### src/rtl/cpu8_service_pkg.sv
// rtl/cpu8_service_pkg.sv - shared states, opcodes and command classes for the service loader
package cpu8_service_pkg;

    typedef enum logic [2:0] {
        S_IDLE,
        S_GET_ADDR,
        S_GET_LEN,
        S_WRITE,
        S_RD_WAIT,
        S_RD_SEND,
        S_RUN_RST
    } state_t;

    typedef enum logic [2:0] {
        CMD_NONE,
        CMD_LOADP,
        CMD_LOADD,
        CMD_READD,
        CMD_RUN,
        CMD_HALT
    } cmd_t;

    localparam logic [7:0] OP_LOADP = 8'h01;
    localparam logic [7:0] OP_LOADD = 8'h02;
    localparam logic [7:0] OP_READD = 8'h03;
    localparam logic [7:0] OP_RUN   = 8'h04;
    localparam logic [7:0] OP_HALT  = 8'h05;

endpackage

### src/rtl/cpu8_service_cmd_decode.sv
// rtl/cpu8_service_cmd_decode.sv - combinational opcode to command-class decoder
module cpu8_service_cmd_decode
    import cpu8_service_pkg::*;
(
    input  logic [7:0] opcode,
    output cmd_t       cmd
);

    always_comb begin
        cmd = CMD_NONE;
        case (opcode)
            OP_LOADP: cmd = CMD_LOADP;
            OP_LOADD: cmd = CMD_LOADD;
            OP_READD: cmd = CMD_READD;
            OP_RUN:   cmd = CMD_RUN;
            OP_HALT:  cmd = CMD_HALT;
            default:  cmd = CMD_NONE;
        endcase
    end

endmodule

### src/rtl/cpu8_service_loader.sv
// rtl/cpu8_service_loader.sv - byte-command loader that halts, loads, reads back and restarts an 8-bit CPU
module cpu8_service_loader
    import cpu8_service_pkg::*;
#(
    parameter int RST_CYCLES = 2
) (
    input  logic       clk,
    input  logic       rst,
    input  logic       cmd_valid,
    input  logic [7:0] cmd_data,
    output logic       cmd_ready,
    output logic       rsp_valid,
    output logic [7:0] rsp_data,
    input  logic       rsp_ready,
    output logic       service_mode,
    output logic       cpu_rst,
    output logic [7:0] prog_addr,
    output logic [7:0] prog_wdata,
    output logic       prog_we,
    output logic [7:0] data_addr,
    output logic [7:0] data_wdata,
    output logic       data_we,
    input  logic [7:0] data_rdata,
    output logic       busy
);

    state_t     state, state_next;
    cmd_t       op_cls;
    cmd_t       cur_cmd;
    logic [7:0] ptr;
    logic [8:0] cnt;
    logic [3:0] rst_cnt;
    logic [7:0] rsp_q;
    logic       svc_q;
    logic       hold1, hold2;
    logic       cmd_fire;
    logic       is_mem_cmd;

    cpu8_service_cmd_decode u_decode (
        .opcode (cmd_data),
        .cmd    (op_cls)
    );

    assign cmd_fire   = cmd_valid & cmd_ready;
    assign is_mem_cmd = (op_cls == CMD_LOADP) || (op_cls == CMD_LOADD) || (op_cls == CMD_READD);

    always_comb begin
        state_next = state;
        cmd_ready  = 1'b0;
        rsp_valid  = 1'b0;
        prog_we    = 1'b0;
        data_we    = 1'b0;
        case (state)
            S_IDLE: begin
                cmd_ready = 1'b1;
                if (cmd_valid) begin
                    if (is_mem_cmd)
                        state_next = S_GET_ADDR;
                    else if (op_cls == CMD_RUN)
                        state_next = S_RUN_RST;
                end
            end
            S_GET_ADDR: begin
                cmd_ready = 1'b1;
                if (cmd_valid)
                    state_next = S_GET_LEN;
            end
            S_GET_LEN: begin
                cmd_ready = 1'b1;
                if (cmd_valid)
                    state_next = (cur_cmd == CMD_READD) ? S_RD_WAIT : S_WRITE;
            end
            S_WRITE: begin
                cmd_ready = 1'b1;
                if (cmd_valid) begin
                    prog_we = (cur_cmd == CMD_LOADP);
                    data_we = (cur_cmd == CMD_LOADD);
                    if (cnt == 9'd1)
                        state_next = S_IDLE;
                end
            end
            S_RD_WAIT: state_next = S_RD_SEND;
            S_RD_SEND: begin
                rsp_valid = 1'b1;
                if (rsp_ready)
                    state_next = (cnt == 9'd1) ? S_IDLE : S_RD_WAIT;
            end
            S_RUN_RST: begin
                if (rst_cnt == 4'd0)
                    state_next = S_IDLE;
            end
            default: state_next = S_IDLE;
        endcase
    end

    // hold1/hold2 keep cpu_rst asserted through the first clock after reset release
    always_ff @(posedge clk or posedge rst) begin
        if (rst) begin
            state   <= S_IDLE;
            cur_cmd <= CMD_NONE;
            ptr     <= 8'd0;
            cnt     <= 9'd0;
            rst_cnt <= 4'd0;
            rsp_q   <= 8'd0;
            svc_q   <= 1'b1;
            hold1   <= 1'b1;
            hold2   <= 1'b1;
        end else begin
            state <= state_next;
            hold1 <= 1'b0;
            hold2 <= hold1;
            case (state)
                S_IDLE: begin
                    if (cmd_fire) begin
                        if (is_mem_cmd) begin
                            cur_cmd <= op_cls;
                            svc_q   <= 1'b1;
                        end else if (op_cls == CMD_HALT) begin
                            svc_q <= 1'b1;
                        end else if (op_cls == CMD_RUN) begin
                            svc_q   <= 1'b0;
                            rst_cnt <= 4'(RST_CYCLES - 1);
                        end
                    end
                end
                S_GET_ADDR: if (cmd_fire) ptr <= cmd_data;
                S_GET_LEN:  if (cmd_fire) cnt <= (cmd_data == 8'd0) ? 9'd256 : {1'b0, cmd_data};
                S_WRITE: begin
                    if (cmd_fire) begin
                        ptr <= ptr + 8'd1;
                        cnt <= cnt - 9'd1;
                    end
                end
                S_RD_WAIT: rsp_q <= data_rdata;
                S_RD_SEND: begin
                    if (rsp_ready) begin
                        ptr <= ptr + 8'd1;
                        cnt <= cnt - 9'd1;
                    end
                end
                S_RUN_RST: if (rst_cnt != 4'd0) rst_cnt <= rst_cnt - 4'd1;
                default: ;
            endcase
        end
    end

    assign service_mode = svc_q;
    assign cpu_rst      = hold2 | (state == S_RUN_RST);
    assign busy         = (state != S_IDLE);
    assign rsp_data     = rsp_q;
    assign prog_addr    = ptr;
    assign data_addr    = ptr;
    assign prog_wdata   = cmd_data;
    assign data_wdata   = cmd_data;

endmodule

### config.mk
export PLATFORM = asap7
export DESIGN_NAME = cpu8_service_loader
export DESIGN_NICKNAME = d
export VERILOG_FILES = /design/src/rtl/cpu8_service_pkg.sv /design/src/rtl/cpu8_service_cmd_decode.sv /design/src/rtl/cpu8_service_loader.sv
export SDC_FILE = /design/constraint.sdc
export NUM_CORES = 1
export LEC_CHECK = 0
export ABC_AREA = 0
export BUFFER_PORTS_ARGS = -buffer_cell BUFx2_ASAP7_75t_R
export CAP_MARGIN = 20
export CORE_MARGIN = 2
export CORE_UTILIZATION = 35
export CORNER = BC
export CTS_CLUSTER_SIZE = 40
export DETAILED_ROUTE_END_ITERATION = 10
export GPL_TIMING_DRIVEN = 0
export PLACE_DENSITY_LB_ADDON = 0.12
export SKIP_LAST_GASP = 1
export SLEW_MARGIN = 20
export SYNTH_ARGS = -nofsm -noshare
export SYNTH_HDL_FRONTEND = slang
export SYNTH_SLANG_ARGS = --single-unit
export TNS_END_PERCENT = 100
### constraint.sdc
# times in ps, capacitances in fF
create_clock -name clk -period 210 [get_ports clk]
set_input_delay 10.5 -clock clk [delete_from_list [all_inputs] [get_ports clk]]
set_output_delay 10.5 -clock clk [all_outputs]
set_load 2 [all_outputs]
==> metrics.yaml <==
floorplanning:
  die_w_um: 14.3
  rows: 37
  initial_core_util: 0.364
  pin_count: 67
  die-area_um2: 205
  coreArea_um2: 102
  die_h_um: 14.3
synthesis:
  synth_largest_area_cell: "DFFASRHQNx1"
  ys.flop_type: "DFFASRHQNx1"
  avgSynthCellArea_um2: 0.129
  postSynthCellCount: 289
  synth_seq_cells: 38
  ys_async_sr_fraction: 1.00
  synth_top_area_share: 0.386
  ys_seq_area_frac: 0.386
  ys_warn_count: 1
  syn-cell-area_um2: 37.3
  synthTopCellsByCount: "INVx1 (40), DFFASRHQNx1 (38), BUFx2 (32), AO21x1 (25), OA21x2 (23)"
  ys_types: 39
  yosysMostFrequentCell: "INVx1"
  yosys-top-cells-area: "DFFASRHQNx1 (39%), OA21x2 (6.3%), BUFx2 (6.3%)"
timing:
  tightest_slew_ps: 74.2
  period_minus_slack_ps: 202
  period_share: 0.964
  setup_violations: 0
  hold_viol: 0
  fmax_ghz: 4.94
  finClkSkew_ps: 4.68
  rsz0062_at_grt: "false"
  relSlewSlack: 0.768
  drv_slew: 0
  timing.setup.tns_ps: 0
finish:
  drive_gt1_frac: 0.448
  fin_nets: 454
  antenna_cells: 0
  area.growth.synth_to_final_pct: 32.4
  nFillCells: 588
  final_core_utilization: 0.482
placed_design:
  port_buffers: 64
  hpwl_um: 700
  place_congestion: 0.568
route:
  drc_errors: 0
  dr_wl_m4_um: 72
  num_vias: 3162
  dr_wl_m3_um: 420
  drt-wirelength-per-cell_um: 1.81
  drt-m2-wl_um: 388
  finalWirelength_um: 921
  drtPass1Iterations: 3
  drt_iter0_drc: 33
  vias_per_cell: 6.21
  antenna_left: 0
power:
  p_clk_frac: 0.079
  seqPwrFrac: 0.286
  p_leak_nw: 24.5
  pwr-share-comb: 0.634
  powerDensity_mw_per_mm2: 37700
  switching_share: 0.434
  p_int_w: 0.00105
  p_sw_w: 0.000808
  ir_drop_v: 0.00975
worst_setup_path:
  cp.arrival_ps: 192
  crit_start: "state[2]$_DFFE_PP0P_"
  criticalPathCategory: "reg -> out"
  cp_max_fo: 10
  reg2reg_from: "state[2]$_DFFE_PP0P_"
  critPathLaunchType: "flop"
  cp-end-kind: "output pin"
  required_ps: 200
clock_network:
  path_clk_slew_ps: 32
  clock_latency_ps: 41
  tritoncts: "done"
  clock_sinks: 38
  cts_max_level: 2
  clock-root-buffer: "BUFx2"
  cts_buffers: 5
  cts_buffer_depth: 2
worst_hold_path:
  hold_class: "in -> async"
run_status:
  status: "finished, final reports clean"
global_routing:
  grt_max_degree: 17
  grt_use_total: 0.0548
  grt_pass1_vias: 2992
  grt_pass1_wl_um: 1510
  gr-total-overflow: 0
flow_run:
  drv_cap: 0
==> cells in the final DEF (no fill, tap or decap), types with 3 or more instances in the layout <==
cell,instances
INVx1,40
OAI21x1,7
TIEHIx1,38
AO21x1,25
AOI22x1,3
BUFx2,133
OA211x2,5
AOI21x1,5
OR3x1,12
AO32x1,4
AND4x1,6
NAND2x1,14
OR4x2,3
AND5x1,3
BUFx3,5
BUFx6f,5
AND3x1,11
OAI22x1,4
AO22x1,7
AND2x2,5
NOR2x1,11
OR4x1,3
DFFASRHQNx1,38
OA21x2,23
==> per-stage QoR <==
step           total power (W)  cell area (um^2)  setup slack (ps)  cells  hold slack, ps
2_1_floorplan          0.00146              38.9              15.4    326            13.5
3_3_place_gp           0.00169              45.8              5.94    464            20.7
3_5_place_dp           0.00170              46.1              6.68    466            20.2
4_1_cts                0.00187              49.4              7.37    509            2.95
5_1_grt                0.00195              49.4             0.653    509           0.465
6_report               0.00186              49.4              7.61    509            1.63
==> worst max-delay path, stage by stage, from the launching register on <==
cell and delay (ps):
DFFASRHQNx1 53, BUFx3 24, AND3x1 23, AND5x1 31, BUFx2 17
==> kinds of logic (layout without fill, tap and decap cells) <==
family                 after synthesis  count (layout)  share of synthesized area
buffers and inverters               80             189                      0.131
AO/OA/AOI/OAI                       89              89                      0.267
flip-flops                          38              38                      0.386
AND/OR/NAND/NOR                     79              79                      0.209
XOR/XNOR                             1               1                    0.00469
other                                2              39                    0.00234
==> metal layers <==
metal  vias to the layer above  global-route usage  part of all wire
M1                        1227                   -                 -
M2                        1720               0.128              0.42
M3                         177               0.102              0.46
M4                          38              0.0199             0.078
M5                           0              0.0182             0.043
M6                           0                   0                 0
M7                           -                   0                 0
==> worst paths after layout <==
check / slack (ps) / depth (start not counted) / to
hold reg to reg: 31 / 1 / hold2$_DFF_PP1_
setup / recovery: 8 / 4 / prog_we
setup reg to reg: 10 / 7 / data_addr[2]$_DFFE_PP0P_
min in group clk: 3 / 4 / rsp_data[4]$_DFFE_PP0P_
max in group asynchronous: 137 / 5 / service_mode$_DFFE_PP1P_
hold / removal: 2 / 4 / rsp_data[3]$_DFFE_PP0P_
==> repair_timing <==
item                                    CTS  global route
hold endpoints to repair                 31             0
hold buffers                             32             0
setup buffers                             3             0
resized for setup                         0             0
endpoints found under the setup margin    2             0
==> flip-flops by register name, indices dropped and copies added, names as in the netlist <==
| name | count |
|---|---|
| cur_cmd | 3 |
| rsp_data | 8 |
| hold2 | 1 |
| hold1 | 1 |
| state | 3 |
| cnt | 9 |
| data_addr | 8 |
| service_mode | 1 |
| rst_cnt | 4 |
==> layout make-up <==
| cell class | count | area [um^2] | area share |
|---|---|---|---|
| Buffer | 38 | 3.03 | 0.0614 |
| Clock buffer | 5 | 0.365 | 0.00738 |
| Clock inverter | 3 | 0.248 | 0.00502 |
| Inverter | 42 | 1.87 | 0.0378 |
| Multi-Input combinational cell | 169 | 17.9 | 0.363 |
| Sequential cell | 38 | 14.4 | 0.292 |
| Tap cell | 74 | 2.16 | 0.0437 |
| Tie cell | 39 | 1.71 | 0.0345 |
| Timing Repair Buffer | 101 | 7.70 | 0.156 |
==> power groups by stage <==
stage	clock [W]	combinational, W	sequential, W
2_1_floorplan	0	0.000926	0.000539
3_3_place_gp	0	0.00114	0.000552
3_5_place_dp	0	0.00114	0.000552
4_1_cts	0.000150	0.00119	0.000533
5_1_grt	0.000158	0.00125	0.000542
6_report	0.000148	0.00118	0.000533
Power figures use the tool's default switching activity.
